This run uses the ASAP7 PDK with modified .lib files. The gates' delay, capacitance and power values were changed, so the results differ from those of the original ASAP7. The other PDK files (.lef, .gds, wire RC) are unchanged.

[config.mk]
export PLATFORM = asap7
export DESIGN_NAME = apb_master
export DESIGN_NICKNAME = d
export VERILOG_FILES = /design/src/rtl/apb_master.sv
export SDC_FILE = /design/constraint.sdc
export NUM_CORES = 1
export LEC_CHECK = 0
export BC_NLDM_LIB_FILES = /design/modified/asap7sc7p5t_AO_RVT_FF_nldm_211120.lib /design/modified/asap7sc7p5t_INVBUF_RVT_FF_nldm_220122.lib /design/modified/asap7sc7p5t_OA_RVT_FF_nldm_211120.lib /design/modified/asap7sc7p5t_SIMPLE_RVT_FF_nldm_211120.lib /design/modified/asap7sc7p5t_SEQ_RVT_FF_nldm_220123.lib
export BUFFER_PORTS_ARGS = -buffer_cell BUFx2_ASAP7_75t_R
export CORE_UTILIZATION = 45
export CORNER = BC
export CTS_BUF_LIST = BUFx8_ASAP7_75t_R
export DETAILED_ROUTE_END_ITERATION = 8
export GPL_ROUTABILITY_DRIVEN = 0
export PLACE_DENSITY = 0.69
export SETUP_SLACK_MARGIN = 2.0
export SYNTH_ARGS = -nofsm -noshare
export SYNTH_HDL_FRONTEND = slang
export SYNTH_SLANG_ARGS = --single-unit
[constraint.sdc]
# times in ps, capacitances in fF
create_clock -name PCLK -period 150 [get_ports PCLK]
set_input_delay 15 -clock PCLK [delete_from_list [all_inputs] [get_ports PCLK]]
set_output_delay 15 -clock PCLK [all_outputs]
set_load 1 [all_outputs]
[src/rtl/apb_master.sv]
// apb_master: single-outstanding APB requester driven by a valid/ready command port.
// It sequences IDLE -> SETUP -> ACCESS, honours PREADY wait states and aborts an
// ACCESS that waits too long. Each finished transfer gives one rsp_valid pulse.
module apb_master #(
    parameter int unsigned ADDR_W  = 8,
    parameter int unsigned DATA_W  = 8,
    parameter int unsigned TIMEOUT = 16
) (
    input  logic              PCLK,
    input  logic              RST,
    input  logic              cmd_valid,
    output logic              cmd_ready,
    input  logic              cmd_write,
    input  logic [ADDR_W-1:0] cmd_addr,
    input  logic [DATA_W-1:0] cmd_wdata,
    output logic              rsp_valid,
    output logic [DATA_W-1:0] rsp_rdata,
    output logic              rsp_err,
    output logic              rsp_timeout,
    output logic              PSEL,
    output logic              PENABLE,
    output logic              PWRITE,
    output logic [ADDR_W-1:0] PADDR,
    output logic [DATA_W-1:0] PWDATA,
    input  logic [DATA_W-1:0] PRDATA,
    input  logic              PREADY,
    input  logic              PSLVERR
);

    typedef enum logic [1:0] {StIdle, StSetup, StAccess} state_e;

    // Last counter value before the abort; TIMEOUT is limited to 1..255.
    localparam logic [7:0] CntLast = 8'(TIMEOUT - 1);

    state_e            state_q, state_d;
    logic [7:0]        cnt_q, cnt_d;
    logic              pwrite_q;
    logic [ADDR_W-1:0] paddr_q;
    logic [DATA_W-1:0] pwdata_q;
    logic              rsp_valid_q, rsp_err_q, rsp_timeout_q;
    logic [DATA_W-1:0] rsp_rdata_q;
    logic              in_access, expire, done, accept;

    // Completion/abort decode and next-state logic.
    always_comb begin
        in_access = (state_q == StAccess);
        expire    = in_access && !PREADY && (cnt_q == CntLast);
        done      = in_access && (PREADY || expire);
        cmd_ready = (state_q == StIdle) || done;
        accept    = cmd_valid && cmd_ready;
        state_d   = state_q;
        cnt_d     = cnt_q;
        case (state_q)
            StIdle: begin
                if (accept) state_d = StSetup;
            end
            StSetup: begin
                state_d = StAccess;
                cnt_d   = 8'd0;
            end
            StAccess: begin
                if (done) begin
                    // A command taken on the completing edge goes straight to SETUP.
                    state_d = accept ? StSetup : StIdle;
                end else begin
                    cnt_d = cnt_q + 8'd1;
                end
            end
            default: state_d = StIdle;
        endcase
    end

    // APB phase outputs are decoded from the state.
    always_comb begin
        PSEL    = (state_q != StIdle);
        PENABLE = in_access;
    end

    // State and wait-counter registers.
    always_ff @(posedge PCLK) begin
        if (RST) begin
            state_q <= StIdle;
            cnt_q   <= 8'd0;
        end else begin
            state_q <= state_d;
            cnt_q   <= cnt_d;
        end
    end

    // Command capture; the bus fields hold until the next accepted command.
    always_ff @(posedge PCLK) begin
        if (RST) begin
            pwrite_q <= 1'b0;
            paddr_q  <= '0;
            pwdata_q <= '0;
        end else if (accept) begin
            pwrite_q <= cmd_write;
            paddr_q  <= cmd_addr;
            pwdata_q <= cmd_wdata;
        end
    end

    // Response strobe and fields, loaded only on the completing/aborting edge.
    always_ff @(posedge PCLK) begin
        if (RST) begin
            rsp_valid_q   <= 1'b0;
            rsp_rdata_q   <= '0;
            rsp_err_q     <= 1'b0;
            rsp_timeout_q <= 1'b0;
        end else begin
            rsp_valid_q <= done;
            if (done) begin
                rsp_timeout_q <= expire;
                rsp_err_q     <= expire || PSLVERR;
                rsp_rdata_q   <= (expire || pwrite_q) ? '0 : PRDATA;
            end
        end
    end

    assign PWRITE      = pwrite_q;
    assign PADDR       = paddr_q;
    assign PWDATA      = pwdata_q;
    assign rsp_valid   = rsp_valid_q;
    assign rsp_rdata   = rsp_rdata_q;
    assign rsp_err     = rsp_err_q;
    assign rsp_timeout = rsp_timeout_q;

endmodule
[asap7_excerpts/config.mk]
# From asap7/config.mk (excerpt)
# A value set with ?= is a default, which the design's own settings replace.
export DONT_USE_CELLS          = *x1p*_ASAP7* *xp*_ASAP7*
export DONT_USE_CELLS          += SDF* ICG*
export IO_PLACER_H             ?= M4
export IO_PLACER_V             ?= M5
export PLACE_DENSITY ?= 0.60
export MIN_ROUTING_LAYER       ?= M2
export MIN_CLK_ROUTING_LAYER   ?= M4
export MAX_ROUTING_LAYER       ?= M7
[asap7_excerpts/tech.lef]
# From asap7/lef/asap7_tech_1x_201209.lef (excerpt)
LAYER M2
  TYPE ROUTING ;
  DIRECTION HORIZONTAL ;
  WIDTH 0.018 ;
  PITCH 0.045 0.036 ;
END M2
LAYER M3
  TYPE ROUTING ;
  DIRECTION VERTICAL ;
  PITCH 0.036 ;
  WIDTH 0.018 ;
END M3
LAYER M4
  TYPE ROUTING ;
  DIRECTION HORIZONTAL ;
  PITCH 0.048 ;
  WIDTH 0.024 ;
END M4
LAYER M5
  TYPE ROUTING ;
  DIRECTION VERTICAL ;
  PITCH 0.048 ;
  WIDTH 0.024 ;
END M5
LAYER M6
  TYPE ROUTING ;
  DIRECTION HORIZONTAL ;
  PITCH 0.064 ;
  WIDTH 0.032 ;
END M6
LAYER M7
  TYPE ROUTING ;
  DIRECTION VERTICAL ;
  PITCH 0.064 ;
  WIDTH 0.032 ;
  TYPE ROUTING ;
  DIRECTION VERTICAL ;
END M7
# From asap7/lef/asap7sc7p5t_28_R_1x_220121a.lef (excerpt)
SITE asap7sc7p5t
  CLASS CORE ;
  SIZE 0.054 BY 0.270 ;
END asap7sc7p5t
[asap7_excerpts/setRC.tcl]
# From asap7/setRC.tcl (excerpt)
# kohm/um and fF/um, for estimates until the routed wires are extracted.
set_layer_rc -layer M2 -resistance 4.62311E-02 -capacitance 1.84542E-01
set_layer_rc -layer M3 -resistance 3.63251E-02 -capacitance 1.53955E-01
set_layer_rc -layer M4 -resistance 2.03083E-02 -capacitance 1.89434E-01
set_layer_rc -layer M5 -resistance 1.93005E-02 -capacitance 1.71593E-01
set_layer_rc -layer M6 -resistance 1.18619E-02 -capacitance 1.76146E-01
set_layer_rc -layer M7 -resistance 1.25311E-02 -capacitance 1.47030E-01
set_wire_rc -signal -resistance 3.23151E-02 -capacitance 1.73323E-01
set_wire_rc -clock -resistance 5.13971E-02 -capacitance 1.44549E-01
[asap7_excerpts/modified/cells.lib]
/* Modified .lib (not the original ASAP7 values) */
/* Excerpt of the modified library that the flow read. Cells: for some kinds of gate, the type with
   the most instances after synthesis (run 1). Some cells of the worst setup path after synthesis
   (run 1) are included. Some of that path's arcs have their delay table, with only the index points
   near the path's slews and loads. Of an arc's conditions, only those that set its delay on the
   path are kept. Further tables are examples, with their first few index points only. Units and
   nominal conditions, the same in each file, are given once. Everything else is left out. */
/* /design/modified/asap7sc7p5t_AO_RVT_FF_nldm_211120.lib (modified) */
library (asap7sc7p5t_AO_RVT_FF_nldm_211120) {
  delay_model : table_lookup;
  capacitive_load_unit (1,ff);
  leakage_power_unit : "1pW";
  time_unit : "1ps";
  voltage_unit : "1V";
  nom_voltage : 0.77;
  lu_table_template (delay_template_7x7_x1) {
    variable_1 : input_net_transition;
    variable_2 : total_output_net_capacitance;
  }
  cell (AO21x1_ASAP7_75t_R) {
    area : 0.08748;
    leakage_power () {
      value : 228.822;
    }
    pin (Y) {
      direction : output;
      function : "(A1 * A2) + (B)";
    }
    pin (A1) {
      direction : input;
      capacitance : 0.533207;
    }
    pin (A2) {
      direction : input;
      capacitance : 0.545389;
    }
    pin (B) {
      direction : input;
      capacitance : 0.545638;
    }
  }
  cell (AO31x2_ASAP7_75t_R) {
    area : 0.23328;
    pin (Y) {
      direction : output;
      function : "(A1 * A2 * A3) + (B)";
      timing () {
        related_pin : "A3";
        timing_sense : positive_unate;
        timing_type : combinational;
        cell_rise (delay_template_7x7_x1) {
          index_1 ("10, 20, 40");
          index_2 ("5.76, 11.52");
          values ( \
            "21.4262, 28.6707", \
            "22.5444, 29.8", \
            "24.2673, 31.5725" \
          );
        }
      }
    }
    pin (A1) {
      direction : input;
      capacitance : 1.06348;
    }
    pin (A2) {
      direction : input;
      capacitance : 0.995596;
    }
    pin (A3) {
      direction : input;
      capacitance : 0.986936;
    }
    pin (B) {
      direction : input;
      capacitance : 0.856535;
    }
  }
}
/* /design/modified/asap7sc7p5t_INVBUF_RVT_FF_nldm_220122.lib (modified) */
library (asap7sc7p5t_INVBUF_RVT_FF_nldm_211120) {
  lu_table_template (delay_template_7x7_x1) {
    variable_1 : input_net_transition;
    variable_2 : total_output_net_capacitance;
  }
  power_lut_template (power_template_7x7_x1) {
    variable_1 : input_transition_time;
    variable_2 : total_output_net_capacitance;
  }
  cell (BUFx2_ASAP7_75t_R) {
    area : 0.0729;
    leakage_power () {
      value : 178.306;
    }
    pin (Y) {
      direction : output;
      function : "A";
      internal_power () {
        related_pin : "A";
        rise_power (power_template_7x7_x1) {
          index_1 ("5, 10, 20");
          index_2 ("1.44, 2.88, 5.76");
          values ( \
            "0.236572, 0.247368, 0.258827", \
            "0.229491, 0.238892, 0.2498", \
            "0.223479, 0.230047, 0.23589" \
          );
        }
      }
    }
    pin (A) {
      direction : input;
      capacitance : 0.490486;
    }
  }
  cell (BUFx6f_ASAP7_75t_R) {
    area : 0.1458;
    pin (Y) {
      direction : output;
      function : "A";
      timing () {
        related_pin : "A";
        timing_sense : positive_unate;
        timing_type : combinational;
        cell_rise (delay_template_7x7_x1) {
          index_1 ("5, 10");
          index_2 ("2.88, 5.76");
          values ( \
            "7.49033, 8.62846", \
            "8.54598, 9.67835" \
          );
        }
      }
    }
    pin (A) {
      direction : input;
      capacitance : 1.13319;
    }
  }
  cell (INVx1_ASAP7_75t_R) {
    area : 0.04374;
    leakage_power () {
      value : 55.4475;
    }
    pin (Y) {
      direction : output;
      function : "!A";
      timing () {
        related_pin : "A";
        timing_sense : negative_unate;
        timing_type : combinational;
        cell_rise (delay_template_7x7_x1) {
          index_1 ("5, 10, 20");
          index_2 ("0.72, 1.44, 2.88");
          values ( \
            "3.34624, 4.6186, 7.11009", \
            "4.2985, 5.70207, 8.18233", \
            "5.64612, 7.51049, 10.4483" \
          );
        }
      }
    }
    pin (A) {
      direction : input;
      capacitance : 0.533298;
    }
  }
}
/* /design/modified/asap7sc7p5t_OA_RVT_FF_nldm_211120.lib (modified) */
library (asap7sc7p5t_OA_RVT_FF_nldm_211120) {
  lu_table_template (delay_template_7x7_x1) {
    variable_1 : input_net_transition;
    variable_2 : total_output_net_capacitance;
  }
  power_lut_template (power_template_7x7_x1) {
    variable_1 : input_transition_time;
    variable_2 : total_output_net_capacitance;
  }
  cell (OA211x2_ASAP7_75t_R) {
    area : 0.11664;
    leakage_power () {
      value : 216.444;
    }
    pin (Y) {
      direction : output;
      function : "(A1 * B * C) + (A2 * B * C)";
      timing () {
        related_pin : "B";
        timing_sense : positive_unate;
        timing_type : combinational;
        when : "(A1 * !A2 * C)";
        cell_rise (delay_template_7x7_x1) {
          index_1 ("5, 10");
          index_2 ("1.44, 2.88");
          values ( \
            "12.5907, 14.4012", \
            "13.233, 15.0428" \
          );
        }
      }
      internal_power () {
        related_pin : "C";
        when : "(!A1 * A2 * B)";
        rise_power (power_template_7x7_x1) {
          index_1 ("5, 10");
          index_2 ("1.44, 2.88, 5.76");
          values ( \
            "0.164472, 0.168772, 0.17539", \
            "0.162947, 0.167101, 0.173776" \
          );
        }
      }
    }
    pin (A1) {
      direction : input;
      capacitance : 0.373405;
    }
    pin (A2) {
      direction : input;
      capacitance : 0.393589;
    }
    pin (B) {
      direction : input;
      capacitance : 0.301542;
    }
    pin (C) {
      direction : input;
      capacitance : 0.30861;
    }
  }
}
/* /design/modified/asap7sc7p5t_SIMPLE_RVT_FF_nldm_211120.lib (modified) */
library (asap7sc7p5t_SIMPLE_RVT_FF_nldm_250407) {
  lu_table_template (delay_template_7x7) {
    variable_1 : input_net_transition;
    variable_2 : total_output_net_capacitance;
  }
  cell (AND4x1_ASAP7_75t_R) {
    area : 0.10206;
    cell_leakage_power : 120.481;
    leakage_power () {
      value : 120.481;
    }
    pin (Y) {
      direction : output;
      function : "(A * B * C * D)";
      timing () {
        related_pin : "A";
        timing_sense : positive_unate;
        timing_type : combinational;
        cell_rise (delay_template_7x7) {
          index_1 ("10, 20, 40");
          index_2 ("1.44, 2.88, 5.76");
          values ( \
            "27.2296, 32.9305, 42.8433", \
            "30.2717, 35.9554, 45.878", \
            "34.8009, 40.6495, 50.7369" \
          );
        }
      }
    }
    pin (A) {
      direction : input;
      capacitance : 0.539224;
    }
    pin (B) {
      direction : input;
      capacitance : 0.503364;
    }
    pin (C) {
      direction : input;
      capacitance : 0.501931;
    }
    pin (D) {
      direction : input;
      capacitance : 0.516646;
    }
  }
  cell (NAND2x1_ASAP7_75t_R) {
    area : 0.08748;
    cell_leakage_power : 197.162;
    leakage_power () {
      value : 197.162;
    }
    pin (Y) {
      direction : output;
      function : "(!A) + (!B)";
      timing () {
        related_pin : "A";
        timing_sense : negative_unate;
        timing_type : combinational;
        cell_rise (delay_template_7x7) {
          index_1 ("5, 10, 20");
          index_2 ("0.72, 1.44");
          values ( \
            "7.52229, 9.46448", \
            "9.11216, 11.066", \
            "11.9255, 14.2502" \
          );
        }
      }
    }
    pin (A) {
      direction : input;
      capacitance : 1.11135;
    }
    pin (B) {
      direction : input;
      capacitance : 1.11297;
    }
  }
  cell (NOR2x1_ASAP7_75t_R) {
    area : 0.08748;
    cell_leakage_power : 59.6348;
    leakage_power () {
      value : 59.6348;
    }
    pin (Y) {
      direction : output;
      function : "(!A * !B)";
      timing () {
        related_pin : "A";
        timing_sense : negative_unate;
        timing_type : combinational;
        cell_rise (delay_template_7x7) {
          index_1 ("5, 10, 20");
          index_2 ("0.72, 1.44, 2.88");
          values ( \
            "4.53052, 5.7919, 8.25898", \
            "5.3443, 6.64594, 9.12536", \
            "6.39271, 7.94462, 10.6997" \
          );
        }
      }
    }
    pin (A) {
      direction : input;
      capacitance : 1.02407;
    }
    pin (B) {
      direction : input;
      capacitance : 1.03794;
    }
  }
  cell (OR3x1_ASAP7_75t_R) {
    area : 0.08748;
    cell_leakage_power : 130.324;
    leakage_power () {
      value : 130.324;
    }
    pin (Y) {
      direction : output;
      function : "(A) + (B) + (C)";
      timing () {
        related_pin : "A";
        timing_sense : positive_unate;
        timing_type : combinational;
        cell_rise (delay_template_7x7) {
          index_1 ("5, 10");
          index_2 ("0.72, 1.44");
          values ( \
            "9.48625, 11.4628", \
            "10.8226, 12.8016" \
          );
        }
      }
    }
    pin (A) {
      direction : input;
      capacitance : 0.640621;
    }
    pin (B) {
      direction : input;
      capacitance : 0.600923;
    }
    pin (C) {
      direction : input;
      capacitance : 0.633343;
    }
  }
}
/* /design/modified/asap7sc7p5t_SEQ_RVT_FF_nldm_220123.lib (modified) */
library (asap7sc7p5t_SEQ_RVT_FF_nldm_220123) {
  lu_table_template (delay_template_7x7) {
    variable_1 : input_net_transition;
    variable_2 : total_output_net_capacitance;
  }
  power_lut_template (passive_power_template_7x1) {
    variable_1 : input_transition_time;
  }
  cell (DFFHQNx1_ASAP7_75t_R) {
    area : 0.2916;
    leakage_power () {
      value : 194.4;
    }
    pin (QN) {
      direction : output;
      function : "IQN";
      timing () {
        related_pin : "CLK";
        timing_sense : non_unate;
        timing_type : rising_edge;
        cell_rise (delay_template_7x7) {
          index_1 ("5, 10");
          index_2 ("1.44, 2.88, 5.76");
          values ( \
            "22.9934, 26.3704, 32.0227", \
            "23.944, 27.3248, 32.9898" \
          );
        }
      }
    }
    pin (CLK) {
      direction : input;
      capacitance : 0.480249;
      internal_power () {
        when : "(!D * !QN)";
        fall_power (passive_power_template_7x1) {
          index_1 ("5, 10");
          values ( \
            "0.510957, 0.506832" \
          );
        }
      }
    }
    pin (D) {
      direction : input;
      capacitance : 0.571642;
    }
    ff (IQN,IQNN) {
      clocked_on : "CLK";
      next_state : "!D";
    }
  }
}
The following results are with the modified .lib, not the original.
# [Yosys cells after proc, flatten, opt, wreduce, memory -nomap -nowiden]
# Cells that the tools add are included.
[classes] n_lt_le_gt_ge=0 n_reduce_logical=14 shift=0 n_mux=7 bitwise=0 n_div=0 mul=0 addsub=1 n_eq_ne=6
[op_table] operator="$mux W8" n=2
[op_table] operator="$pmux W8 S2" n=1
[op_table] operator="$add A8 B1 Y8 const B" n=1
[op_table] operator="$eq A8 B4 Y1 const B" n=1
[op_table] operator="$pmux W2 S3" n=1
[op_table] operator="$logic_and A1 B1 Y1" n=4
[op_table] operator="$logic_or A1 B1 Y1" n=4
[op_table] operator="$mux W2" n=2
[op_table] operator="$ne A2 B2 Y1 const B" n=2
[op_table] operator="$reduce_and A2 Y1" n=2
[op_table] operator="$reduce_bool A2 Y1" n=2
[op_table] operator="$eq A2 B1 Y1 const B" n=1
[op_table] operator="$eq A2 B2 Y1 const B" n=1
[op_table] operator="$logic_not A2 Y1" n=1
[op_table] operator="$ne A2 B1 Y1 const B" n=1
[op_table] operator="$logic_not A1 Y1" n=1
[op_table] operator="$mux W1" n=1
[word_totals] mem_bits_rw=0 out_inout_bits=31 regBits=38 rom_bits=0 word_cells=37 n_memories=0 inputBits=30 latch_bits=0

# [Logic depth before layout (Yosys ltp)]
# Gate-level depths: netlist (run 1).
[depth] depth_word=10 depth_mapped=7 mapped_depth_nobuf=5

# [Worst setup path before layout (run 1)]
# OpenSTA, ideal clock, no wires.
[synth_timing] path_type="register to register" start="register cnt_q[5]" end="register paddr_q[7] (netlist: PADDR[7])" path_slack_ps=10.0 t_arrival_ps=131.0 t_required_ps=140.9 n_path_buf=2 stages_incl_launch_ff=7 cell_sequence="DFFHQNx1 AND4x1 AO31x2 BUFx3 AO21x1 OA211x2 BUFx6f"
[synth_via] elab_chain_cells=6
[synth_lines] item="start: declaration" line="36" rtl="logic [7:0] cnt_q, cnt_d;"
[synth_lines] item="start signal: assignment" line="86" rtl="cnt_q <= cnt_d;"
[synth_lines] item="$eq A8 B4 Y1" line="47" rtl="expire = in_access && !PREADY && (cnt_q == CntLast);"
[synth_lines] item="$logic_and A1 B1 Y1" line="47"
[synth_lines] item="$logic_or A1 B1 Y1" line="48" rtl="done = in_access && (PREADY || expire);"
[synth_lines] item="$logic_and A1 B1 Y1" line="48"
[synth_lines] item="$logic_or A1 B1 Y1" line="49" rtl="cmd_ready = (state_q == StIdle) || done;"
[synth_lines] item="$logic_and A1 B1 Y1" line="50" rtl="accept = cmd_valid && cmd_ready;"
[synth_lines] item="end signal: assignment" line="98" rtl="paddr_q <= cmd_addr;"
[synth_lines] item="end: declaration" line="38" rtl="logic [ADDR_W-1:0] paddr_q;"
# No other way between the ends.
# A chain may end at the register's enable or synchronous reset.

# [Final worst setup path (run 1)]
[layout_timing] start="register cnt_q[7]" end="output cmd_ready"
[layout_via] elab_chain_cells=5
[layout_lines] item="$eq A8 B4 Y1" line="47"
[layout_lines] item="$logic_and A1 B1 Y1" line="47"
[layout_lines] item="$logic_or A1 B1 Y1" line="48"
[layout_lines] item="$logic_and A1 B1 Y1" line="48"
[layout_lines] item="$logic_or A1 B1 Y1" line="49"
[layout_lines] item="end: declaration" line="12" rtl="output logic cmd_ready,"
# No other way between the ends.

# [The excerpt's cells in the synthesized netlist (run 1)]
[synth_cells_by_type] cell_type="INVx1" n=42 total_area_um2=1.837
[synth_cells_by_type] cell_type="DFFHQNx1" n=38 total_area_um2=11.081
[synth_cells_by_type] cell_type="BUFx2" n=26 total_area_um2=1.895
[synth_cells_by_type] cell_type="OA211x2" n=21 total_area_um2=2.449
[synth_cells_by_type] cell_type="AO21x1" n=18 total_area_um2=1.575
[synth_cells_by_type] cell_type="BUFx6f" n=11 total_area_um2=1.604
[synth_cells_by_type] cell_type="NAND2x1" n=7 total_area_um2=0.612
[synth_cells_by_type] cell_type="NOR2x1" n=7 total_area_um2=0.612
[synth_cells_by_type] cell_type="AND4x1" n=6 total_area_um2=0.612
[synth_cells_by_type] cell_type="OR3x1" n=5 total_area_um2=0.437
[synth_cells_by_type] cell_type="AO31x2" n=2 total_area_um2=0.467
[synth_cells_by_type] cell_type="types not in the excerpt (16)" n=44 total_area_um2=4.855
[synth_cells_by_type] cell_type="total" n=227 total_area_um2=28.037

# [Slew, load and delay along the worst setup path after synthesis (run 1)]
# OpenSTA, ideal clock, no wires.
[synth_path_start] path_type="register to register" launch_clock_arrival_ps=0.0
[synth_arcs] cell_type="DFFHQNx1" pins="CLK->QN" edges="rise->rise" input_slew_ps=0.0 fanout=6 load_cap_fF=4.28 cell_delay_ps=28.2 t_out_ps=28.2
[synth_arcs] cell_type="AND4x1" pins="A->Y" edges="rise->rise" input_slew_ps=20.9 fanout=3 load_cap_fF=2.50 cell_delay_ps=34.7 t_out_ps=62.8
[synth_arcs] cell_type="AO31x2" pins="A3->Y" edges="rise->rise" input_slew_ps=24.7 fanout=9 load_cap_fF=6.69 cell_delay_ps=24.1 t_out_ps=86.9
[synth_arcs] cell_type="BUFx3" pins="A->Y" edges="rise->rise" input_slew_ps=22.5 fanout=10 load_cap_fF=5.45 cell_delay_ps=13.8 t_out_ps=100.7
[synth_arcs] cell_type="AO21x1" pins="A2->Y" edges="rise->rise" input_slew_ps=9.6 fanout=1 load_cap_fF=0.30 cell_delay_ps=11.2 t_out_ps=111.9
[synth_arcs] cell_type="OA211x2" pins="B->Y" edges="rise->rise" input_slew_ps=5.3 fanout=1 load_cap_fF=1.13 cell_delay_ps=12.2 t_out_ps=124.2
[synth_arcs] cell_type="BUFx6f" pins="A->Y" edges="rise->rise" input_slew_ps=5.9 fanout=1 load_cap_fF=0.57 cell_delay_ps=6.8 t_out_ps=131.0
[synth_path_end] t_arrival_ps=131.0 t_required_ps=140.9 path_slack_ps=10.0

The following results are with the modified .lib, not the original.
==> results.md, run 1 <==
Status:
- The flow ran to the end, and the final reports show no timing, DRC or antenna violations.

Logic synthesis:
- The number of storage elements in the synthesis netlist is 38.
- Summing the areas of all fa, ha and maj instances in the mapped netlist gives 0% of the synthesized area.
- The synthesized netlist devotes 25.4% of its cell area to compound gates.
- By count the netlist is led by INVx1_ASAP7_75t_R, DFFHQNx1_ASAP7_75t_R, BUFx2_ASAP7_75t_R.
- For this run, the number of Yosys warnings is 1.
- The fraction of synthesis flops using an asynchronous set or reset pin is 0%.
- After technology mapping, the gate count stands at 227.
- The number of nets handed over by synthesis was 257.
- The biggest area contributor in the post-synthesis netlist is DFFHQNx1_ASAP7_75t_R.
- The mean cell area of the mapped netlist is 0.124 sq um.
- By area the synthesized netlist is led by DFFHQNx1_ASAP7_75t_R, OA211x2_ASAP7_75t_R, BUFx2_ASAP7_75t_R.
- The xor/xnor cell area share of the yosys netlist is 0%.
- The count of unique library cells instantiated by Yosys is 27.
- The area share of the largest cell type after synthesis is 39.5%.
- The most repeated cell in the gate-level netlist after synthesis is INVx1_ASAP7_75t_R.
- The post-synthesis instance area is 28.0 sq um.
- The most used flip-flop cell after synthesis is DFFHQNx1_ASAP7_75t_R.
- After synthesis, the largest family of logic cells by area is compound AO/OA/AOI/OAI gates.
- Of the total synthesized cell area, the portion taken by AND, OR, NAND and NOR gates is 14.9%.
- The part of the Yosys area used for sequential elements is 39.5%.

Clock tree:
- The clock net sink count is 38.
- Buffers inserted to repair hold after CTS numbered 0.
- Buffers inserted during clock tree synthesis total 5.
- TritonCTS built the clock tree.
- Clock tree synthesis selected as its root buffer the cell BUFx8_ASAP7_75t_R.
- The deepest level of the CTS H-tree is 2.
- The later pin in the worst-skew pair is clocked with a latency of 23 ps.
- After clock tree synthesis, the clock-pin slew on the worst setup and hold paths is 8 ps.
- The worst-case clock buffer depth is 2.

Power:
- In this run the static leakage power is 36.6 nW.
- Sequential cells account for 41.3% of the total power.
- Combinational cells account for 17.6% of the total power.
- The share of total power dissipated in the clock network is 41.1%.
- Summing internal, switching and leakage power gives 0.708 mW.
- The worst-case IR drop observed on VDD is 6.64 mV.
- In this run the power spent charging and discharging nets is 0.185 mW.
- Internal power comes to 0.523 mW.
- Net switching is 26.1% of the power.
- The power per standard cell area is 21900 nW/um^2.

Place:
- The standard cell area after detailed placement is 30.9 sq um.
- The total half-perimeter wirelength after legalization and detailed placement is 389 um.
- Before CTS, the worst setup slack after placement is 13.0 ps.
- The count of buffers added on input and output ports is 60.

Timing:
- The number of max-slew violations in the final report is 0.
- The final-report setup violation count is 0.
- The sum of negative setup slack is 0 ps.
- The share of the clock period used by the worst path is 94.6%.
- The count of final hold-check violations is 0.
- The worst path meets setup with 8.06 ps of slack.
- Setup repair after global routing left no endpoint under its margin.
- The highest clock rate is 7050 MHz.
- Clock skew on the completed layout was measured at 1.36 ps.
- The worst pin sits at a relative slew slack of 82.6%.
- At the pin with the least slew margin, the transition time is 55.7 ps.
- The shortest period the worst path allows is 142 ps.

Worst setup path:
- The critical path arrival is 127 ps.
- The critical path is of the reg -> out type.
- The critical path data required time is 135 ps.
- The maximum fanout along the worst path is 4.
- The category of the worst setup path launch point is a flop.
- The worst register-to-register path has a setup slack of 8 ps.
- The category of the worst setup path capture point is a primary output.

Global routing:
- The M2 usage is 15.1%.
- The first global-routing pass estimated 844 um of wire.
- For this run the aggregate overflow at the end of global routing stands at 0.
- The total routing resource utilization after global routing is 6.68%.
- The global routing M3 resource utilization is 11.5%.
- In this run the most used layer during global routing was M2.
- The number of global-route vias before repair is 1867.
- Entering global routing, the biggest net connects 25 pins.
- For this run, global-route usage on M4 was measured as 4.18%.

Detailed routing:
- The final layout contains routed wiring with a total length of 535 um.
- The detail route stage leaves a number of antenna-violating nets equal to 0.
- The violation count after the first detailed-routing iteration is 75.
- The number of vias per cell after detailed routing is 6.35.
- The detailed-router iteration count before antenna repair is 2.
- In the routed design, unresolved DRC markers number 0.
- The vias after detailed routing is 2038.
- After detailed routing, the average wire length per cell comes to 1.67 um.

Layout:
- Summing all non-filler instances in the final layout gives an area of 32.3 sq um.
- The number of fillers in the final layout is 359.
- The layout overhead on the synthesized area is 15.1%.
- The count of inserted antenna diode cells is 0.
- The count of nets after finishing is 294.
- In the final layout, the share of cells above drive strength 1 is 43.8%.

Worst hold path:
- The worst hold path class is in -> reg.

Floorplanning:
- The die extent in x is 9.89 um.
- The floorplan step set the die height to 9.89 um.
- The area of the core region is 59.2 sq um.
- The number of I/O pins is 61.
- The overall die area is 97.9 sq um.
- The initial utilization of the core area, before any placement, comes to 47.4%.
- In this run the core area contains 28 standard-cell rows.

Job:
- Across the run, the number of max-cap violations was 0.
-- worst max-delay path: stages, from the launching register on --
cell	delay (ps)
DFFHQNx1_ASAP7_75t_R	26
AND4x1_ASAP7_75t_R	31
AO31x2_ASAP7_75t_R	20
NAND2x2_ASAP7_75t_R	9
NAND2x1_ASAP7_75t_R	7
BUFx2_ASAP7_75t_R	9
-- per-stage QoR --
| stage | std cells | util (%) | hold WS [ps] |
|---|---|---|---|
| floorplan | 227 | - | 26.9 |
| global placement | 310 | 52.2 | 27.5 |
| detailed placement | 310 | 52.2 | 27.6 |
| CTS | 319 | 54.2 | 3.28 |
| global route | 321 | 54.5 | 2.51 |
| finish | 321 | 54.5 | 3.19 |
-- registers in the layout, summed over array words and instances, names as in the netlist --
name,count
PADDR,8
PWDATA,8
PWRITE,1
cnt_q,8
rsp_err,1
rsp_rdata,8
rsp_timeout,1
rsp_valid,1
state_q,2
-- cell families after synthesis --
| logic type | Yosys count |
|---|---|
| compound gates | 62 |
| buf+inv | 83 |
| flops | 38 |
| simple gates | 44 |
-- power by group through the flow --
stage	sequential [mW]	clock [mW]	combinational [mW]
2_1_floorplan	0.296	0	0.113
3_3_place_gp	0.298	0	0.123
3_5_place_dp	0.298	0	0.123
4_1_cts	0.293	0.293	0.124
5_1_grt	0.293	0.305	0.131
6_report	0.292	0.291	0.124
-- what timing repair did --
action                     in CTS  in global routing
pin swaps                       2                  3
gates resized for setup         1                  0
setup buffers                   1                  2
setup endpoints to repair       1                  8
-- area by class of cell --
| cell class | count | area (sq um) | area share [%] |
|---|---|---|---|
| clock buffers | 5 | 0.875 | 2.71 |
| clock inverters | 3 | 0.175 | 0.542 |
| inverters | 43 | 1.90 | 5.87 |
| multi-input cells | 106 | 11.4 | 35.2 |
| flip-flops and latches | 38 | 11.1 | 34.3 |
| well taps | 56 | 1.63 | 5.06 |
| repair buffers | 70 | 5.25 | 16.3 |
-- final timing paths --
path | end | cells past startpoint | from
worst max-delay path | cmd_ready | 5 | cnt_q[7]
worst min-delay path | rsp_rdata[4] | 2 | PRDATA[4]
worst max register to register | PWDATA[7] | 5 | cnt_q[7]
worst min register to register | rsp_err | 2 | rsp_err
-- routing by layer --
| metal | wire [um] | share of wire [%] | up-vias |
|---|---|---|---|
| M4 | 63 | 12 | 30 |
| M1 | - | - | 819 |
| M2 | 221 | 41 | 1064 |
| M7 | 0 | 0 | - |
| M5 | 22 | 4.1 | 0 |
| M3 | 227 | 42 | 125 |
| M6 | 0 | 0 | 0 |
-- cells in the final DEF (no fill, tap or decap), types with 6 or more instances in the layout --
| cell | n |
|---|---|
| OA211x2_ASAP7_75t_R | 21 |
| AO32x1_ASAP7_75t_R | 9 |
| AND4x1_ASAP7_75t_R | 6 |
| BUFx2_ASAP7_75t_R | 60 |
| DFFHQNx1_ASAP7_75t_R | 38 |
| NAND2x1_ASAP7_75t_R | 6 |
| INVx1_ASAP7_75t_R | 43 |
| AO21x1_ASAP7_75t_R | 18 |
| NOR2x1_ASAP7_75t_R | 7 |
| BUFx3_ASAP7_75t_R | 10 |
(Power assumes the default switching activity.)
==> inputs of run 2 (changes only) <==
- CORE_MARGIN: default -> 1.2
- PLACE_DENSITY: 0.69 -> 0.71
The following results are with the modified .lib, not the original.
==> run 2 against run 1 <==
  * Non-clock buffer count increased by 1
  * Via count shrank 1.0%
  * Die area grew 8.3%
  * Clock power grew 3%
  * Clock-buffer cell count did not move
  * Worst setup slack worse by 1.4 ps
  * Final cell count grew 0.31%
  * First-iteration DRC count shrank 33%
==> results.md, run 2 (synthesis gave the netlist of run 1 again) <==
Clock tree:
- In this run the deepest clock path goes through 2 buffers.
- The clock input transition at the sequential cells of the worst setup and hold paths is 8 ps.
- The total of hold buffers inserted after clock tree synthesis is 0.
- The tree built by TritonCTS fans out to 38 sinks.
- For the worst-skew pair, the clock arrives at the later sink with an insertion delay of 24 ps.
- The deepest level of the CTS H-tree is 2.
- The cell at the root of the clock tree is BUFx8_ASAP7_75t_R.
- The total clock buffers created by CTS is 5.
- TritonCTS built the clock tree.

Power:
- The share of total power in the clock network is 41.8%.
- The switching share of total power is 26.5%.
- The switching power of the nets is 0.190 mW.
- The portion of total power attributed to combinational logic is 17.4%.
- The internal power component is 0.526 mW.
- The share of power burned in registers is 40.8%.
- Dividing total power by cell area gives a power density of 22100 nW/um^2.
- The maximum vdd ir drop is 6.04 mV.
- Summed over all cells, the static leakage comes to 37.0 nW.

Worst setup path:
- The critical path data required time is 135 ps.
- Counting cells, the worst reg-to-reg path comes to 5.
- In this run the register-to-register setup slack is 8 ps.
- The worst setup path is captured at a primary output.
- The capture point of the worst reg-to-reg path is PWRITE.
- The critical path arrival is 128 ps.
- The start of the worst register-to-register path is cnt_q[7].
- The worst setup path endpoint is cmd_ready.
- The critical path is of the reg -> out type.
- STA classifies the critical path startpoint as a flop.
- The maximum fanout along the worst path is 5.
- The worst setup path startpoint is cnt_q[7].

Floorplanning:
- The number of I/O pins is 61.
- The row count is 28.
- The floorplan step defined a die boundary enclosing 106 sq um.
- From bottom edge to top edge, the die measures 10.3 um.
- The floorplan step set the die width to 10.3 um.
- The area of the core region is 59.2 sq um.
- For this configuration, the core starts out at a cell density of 47.4%.

Timing:
- The measured slew at the worst slew-check pin is 55.7 ps.
- The count of final hold-check violations is 0.
- The highest clock rate is 6980 MHz.
- In this run the tightest slew margin relative to its limit is 82.6%.
- The smallest setup slack after layout is 6.66 ps.
- The share of the clock period used by the worst path is 95.6%.
- The sum of negative setup slack is 0 ps.
- Setup repair after global routing left no endpoint under its margin.
- Setup violations remaining at the end of the flow were counted as 0.
- Clock skew on the completed layout was measured at 1.04 ps.
- The clock period could shrink to 143 ps.
- The number of max-slew violations in the final report is 0.

Global routing:
- The overflow left after global routing is 0.
- The maximum number of pins on one net before global-route repair is 28.
- The first global-routing pass estimated 882 um of wire.
- The total routing resource utilization after global routing is 6.30%.
- The number of global-route vias before repair is 1882.

Detailed routing:
- The violation count after the first detailed-routing iteration is 50.
- After detailed routing, the number of remaining DRC violations is 0.
- Wires add up to 540 um.
- After detailed routing, the average wire length per cell comes to 1.68 um.
- The first detailed-routing pass took 2 iterations.
- The number of vias per cell after detailed routing is 6.26.
- The final route contains 2017 vias.
- Once detail routing completed, the nets flagged for antenna violations numbered 0.

Place:
- The number of placed instances with taps included is 311.
- Before CTS, the worst setup slack after placement is 13.0 ps.
- The total half-perimeter wirelength after legalization and detailed placement is 410 um.
- The number of port buffers is 60.
- The standard cell area after detailed placement is 31.0 sq um.

Layout:
- The repair_antennas step left the layout with diodes totalling 0.
- The count of nets after finishing is 295.
- With fillers left out, the area of the finished cells amounts to 32.4 sq um.
- The number of fillers in the final layout is 329.
- The share of post-route cells with drive strength above 1 is 44.4%.
- The layout overhead on the synthesized area is 15.6%.
- The library cells used most frequently in the layout, excluding fill and tap cells, are BUFx2_ASAP7_75t_R, INVx1_ASAP7_75t_R, DFFHQNx1_ASAP7_75t_R.
- The final cell count without fillers is 322.
- The most common cell after layout, fill and taps aside is BUFx2_ASAP7_75t_R.
- The final cell utilization of the core is 54.8%.

Worst hold path:
- The worst hold path class is in -> reg.
- The number of instances on the worst hold path is 2.

Job:
- Across the run, the number of max-cap violations was 0.

Status:
- The flow ran to the end, and the final reports show no timing, DRC or antenna violations.
run 2: cell types whose count changed in the layout (fill, tap and decap cells not counted), sizes merged:
| cell | delta |
|---|---|
| BUF | +1 |
run 2: metal layers:
layer	wire length, um	global-route usage [%]	part of all wire (%)	vias to the layer above
M6	0	0	0	0
M5	23	2.00	4.3	0
M3	234	11.1	43	129
M1	-	-	-	821
M4	62	3.76	11	29
M2	221	14.1	41	1038
M7	0	0	0	-
run 2: cell type report:
cell class | count | area (sq um) | share of cell area (%)
Tap cell | 56 | 1.63 | 5.04
Timing Repair Buffer | 71 | 5.34 | 16.5
Sequential cell | 38 | 11.1 | 34.2
Inverter | 43 | 1.90 | 5.85
Clock buffer | 5 | 0.875 | 2.70
Multi-Input combinational cell | 106 | 11.4 | 35.0
Clock inverter | 3 | 0.233 | 0.720
run 2: power groups by stage:
stage,clock network (mW),logic [mW],registers [mW]
2_1_floorplan,0,0.113,0.296
3_3_place_gp,0,0.124,0.298
3_5_place_dp,0,0.124,0.298
4_1_cts,0.305,0.125,0.292
5_1_grt,0.315,0.132,0.292
6_report,0.299,0.125,0.292
run 2: critical path, stage by stage, from the launching register on:
cell,delay [ps]
DFFHQNx1_ASAP7_75t_R,26
AND4x1_ASAP7_75t_R,31
AO31x2_ASAP7_75t_R,21
NAND2x2_ASAP7_75t_R,9
NAND2x1_ASAP7_75t_R,8
BUFx2_ASAP7_75t_R,10
run 2: how the worst min path moves through the flow:
stage / startpoint / to / slack, ps
after detailed placement: PRDATA[4] / rsp_rdata[4] / 28
after floorplan: RST / state_q[1] / 27
final: PRDATA[2] / rsp_rdata[2] / 3
after global placement: PRDATA[1] / rsp_rdata[1] / 28
after CTS: PRDATA[4] / rsp_rdata[4] / 3
after global routing: PRDATA[2] / rsp_rdata[2] / 2
run 2: timing repair:
| action | in CTS | in global routing |
|---|---|---|
| endpoints found under the setup margin | 1 | 13 |
| gates resized for setup | 1 | 0 |
| setup buffers | 1 | 2 |
| pin swaps | 1 | 3 |
run 2: metrics by stage:
stage | hold WS, ps | power, mW
after detailed placement | 27.7 | 0.422
after floorplan | 26.9 | 0.409
final | 3.07 | 0.716
after global placement | 27.5 | 0.422
after global routing | 2.19 | 0.740
after CTS | 2.98 | 0.722
==> inputs of run 3 (changes only) <==
==> constraint.sdc (replaced) <==
# times in ps, capacitances in fF
create_clock -name PCLK -period 150 [get_ports PCLK]
set_input_delay 7.5 -clock PCLK [delete_from_list [all_inputs] [get_ports PCLK]]
set_output_delay 7.5 -clock PCLK [all_outputs]
set_load 1 [all_outputs]
The following results are with the modified .lib, not the original.
==> run 3 against run 2 <==
  * Maximum frequency up 2.1%
  * Highest routed layer unchanged
  * Clock skew up 0.41 ps
  * Clock-buffer cell count unchanged
  * Combinational power up 12%
  * Critical path depth unchanged
  * First-iteration DRC count up 82%
  * Critical endpoint unchanged
  * Wire length up 0.74%
  * Global-route usage up 0.11 points
  * Clock power down 4%
  * Largest cell class unchanged
  * Core utilization up 3.1 points
  * Worst setup slack better by 2.9 ps
==> results.md, run 3 (synthesis gave the netlist of run 1 again) <==
Timing:
- The clock skew after layout is 1.45 ps.
- Setup repair after global routing left no endpoint under its margin.
- Setup violations remaining at the end of the flow were counted as 0.
- The number of max-slew violations in the final report is 0.
- Derived from the worst setup path, the maximum achievable clock frequency is 7120 MHz.
- The share of the clock period used by the worst path is 93.6%.
- Headroom to the max-slew limit came out at 82.9%.
- The count of final hold-check violations is 0.
- The measured slew at the worst slew-check pin is 54.7 ps.
- The routed design could run at a clock period as short as 140 ps.
- The sum of negative setup slack is 0 ps.

Power:
- Power comes to 0.719 mW.
- Dividing total power by cell area gives a power density of 21000 nW/um^2.
- The static power due to leakage is 39.2 nW.
- Across the VDD grid, the largest voltage drop is 8.26 mV.

Worst setup path:
- The longest individual stage delay on the worst path is 35 ps.
- Measured in cells, the most critical reg-to-reg path has a length of 4.
- The start-to-end type of the worst setup path is reg -> out.
- The capture point of the worst reg-to-reg path is PADDR[1].
- The slowest library cell on the worst path is AND4x1_ASAP7_75t_R.
- STA classifies the critical path startpoint as a flop.
- The startpoint identified for the worst register-to-register timing path is cnt_q[7].
- The critical path arrival is 133 ps.
- The critical path goes through AND4x1 > AO31x2 > NAND2x2 > NAND2x1 > BUFx2.
- The setup slack of the worst register-to-register path is 14 ps.
- Of all nets on the critical path, the largest fanout is 5.
- The category of the worst setup path capture point is a primary output.
- The critical path data required time is 143 ps.
- The critical path starts at cnt_q[4].

Floorplanning:
- The floorplan step defined a die boundary enclosing 106 sq um.
- The area of the core region is 59.2 sq um.
- Measured along the x axis, the die boundary spans 10.3 um.
- The floorplan has 28 rows.
- Once the floorplan was initialized, standard cells occupied 47.4% of the core.
- The number of I/O pins is 61.
- The die boundary height is 10.3 um.

Detailed routing:
- The vias after detailed routing is 2074.
- For this block, wires on M2 add up to 220 um.
- Using the TritonRoute via totals, the vias-per-cell ratio works out to 5.98.
- After detailed routing, the total wire length is 544 um.
- The count of antenna-violating nets left after detailed routing is 0.
- The detailed-router iteration count before antenna repair is 4.
- In this run, the number of DRC markers left after iteration 0 of detailed routing was 91.
- The remaining design rule violation count is 0.
- The routed length on M4 is 56 um.
- The average routed wire per standard cell is 1.57 um.
- The M3 wirelength from detailed routing is 242 um.

Clock tree:
- After clock tree synthesis, the clock-pin slew on the worst setup and hold paths is 8 ps.
- In this run the number of H-tree levels came out at 2.
- The tree is rooted in a BUFx8_ASAP7_75t_R.
- Clock latency on the worst-skew pair, taken at its later pin, is 23 ps.
- The worst-case clock buffer depth is 2.
- CTS saw 38 sinks.
- TritonCTS built the clock tree.
- Buffers inserted during clock tree synthesis total 5.

Worst hold path:
- For hold timing, the worst endpoint is rsp_rdata[4].
- The startpoint of the tightest hold check path is PRDATA[4].
- The worst hold path class is in -> reg.
- Counting instances, the worst hold path has a depth of 3.

Global routing:
- The total routing resource utilization after global routing is 6.41%.
- The number of global-route vias before repair is 2123.
- The first global-routing pass estimated 927 um of wire.
- After global routing the overflow that remains totals 0.
- Entering global routing, the biggest net connects 20 pins.

Layout:
- Leaving out fill and tap cells, the most frequent cell in the layout is BUFx2_ASAP7_75t_R.
- Leaving out fill and tap cells, the most frequent cells in the layout are BUFx2_ASAP7_75t_R, INVx1_ASAP7_75t_R, DFFHQNx1_ASAP7_75t_R.
- In the final layout, the share of cells above drive strength 1 is 49.1%.
- The count of nets after finishing is 321.
- The count of cells in the finished layout, fillers not included, comes to 347.
- Summing all non-filler instances in the final layout gives an area of 34.2 sq um.
- 0 antenna diodes ended up in the layout.
- Relative to the synthesized area, the layout overhead comes to 22.1%.

Status:
- The run finished with clean final reports.

Place:
- The number of port buffers is 60.
- In this run the cell area measured after placement is 31.0 sq um.
- Counting tap cells, the placed design contains a total of 311 instances.
- After legalization and detailed placement, the total HPWL measured 409 um.

Job:
- The number of violations of the max-capacitance limit is 0.
run 3: metrics by stage:
step	worst slack (ps)	hold WS, ps	utilization (%)
finish	9.61	3.23	57.8
global route	3.53	2.89	57.8
CTS	3.92	3.17	57.4
detailed placement	11.9	20.1	52.3
global placement	14.3	20.0	52.3
floorplan	9.98	19.4	-
run 3: report_power, final:
group	internal (mW)	switching (mW)	total [mW]
combinational	0.0828	0.0569	0.140
sequential	0.287	0.00566	0.293
clock	0.165	0.122	0.287
run 3: layout make-up:
class	count	area, sq um
Fill cell	315	25.0
Tap cell	56	1.63
Clock buffer	5	0.875
Inverter	43	1.90
Timing Repair Buffer	97	7.23
Clock inverter	2	0.146
Sequential cell	38	11.1
Multi-Input combinational cell	106	11.4
run 3: worst max-delay path by stage:
stage | endpoint | slack, ps | cells past startpoint
floorplan | PADDR[7] | 10 | 6
global placement | PADDR[2] | 14 | 4
detailed placement | PADDR[1] | 12 | 4
CTS | cmd_ready | 4 | 5
global route | cmd_ready | 4 | 5
finish | cmd_ready | 10 | 5
run 3: worst max-delay path, delay by kind of cell (launching register included):
family | cells | cell delay [ps]
AND/OR/NAND/NOR | 3 | 52
flip-flops | 1 | 23
buffers and inverters | 1 | 10
AO/OA/AOI/OAI | 1 | 23
run 3: per-layer routing:
metal	vias up	GRT usage [%]	share of wire, %
M5	0	1.89	4.4
M6	0	0	0
M3	124	12.1	44
M4	27	3.24	10
M1	872	-	-
M2	1051	14.0	40
M7	-	0	0
run 3: timing repair:
| item | CTS | global route |
|---|---|---|
| setup buffers | 0 | 3 |
| hold endpoints to repair | 27 | 0 |
| gates resized for setup | 1 | 0 |
| endpoints found under the setup margin | 1 | 1 |
| pin swaps | 0 | 3 |
| hold buffers | 26 | 0 |
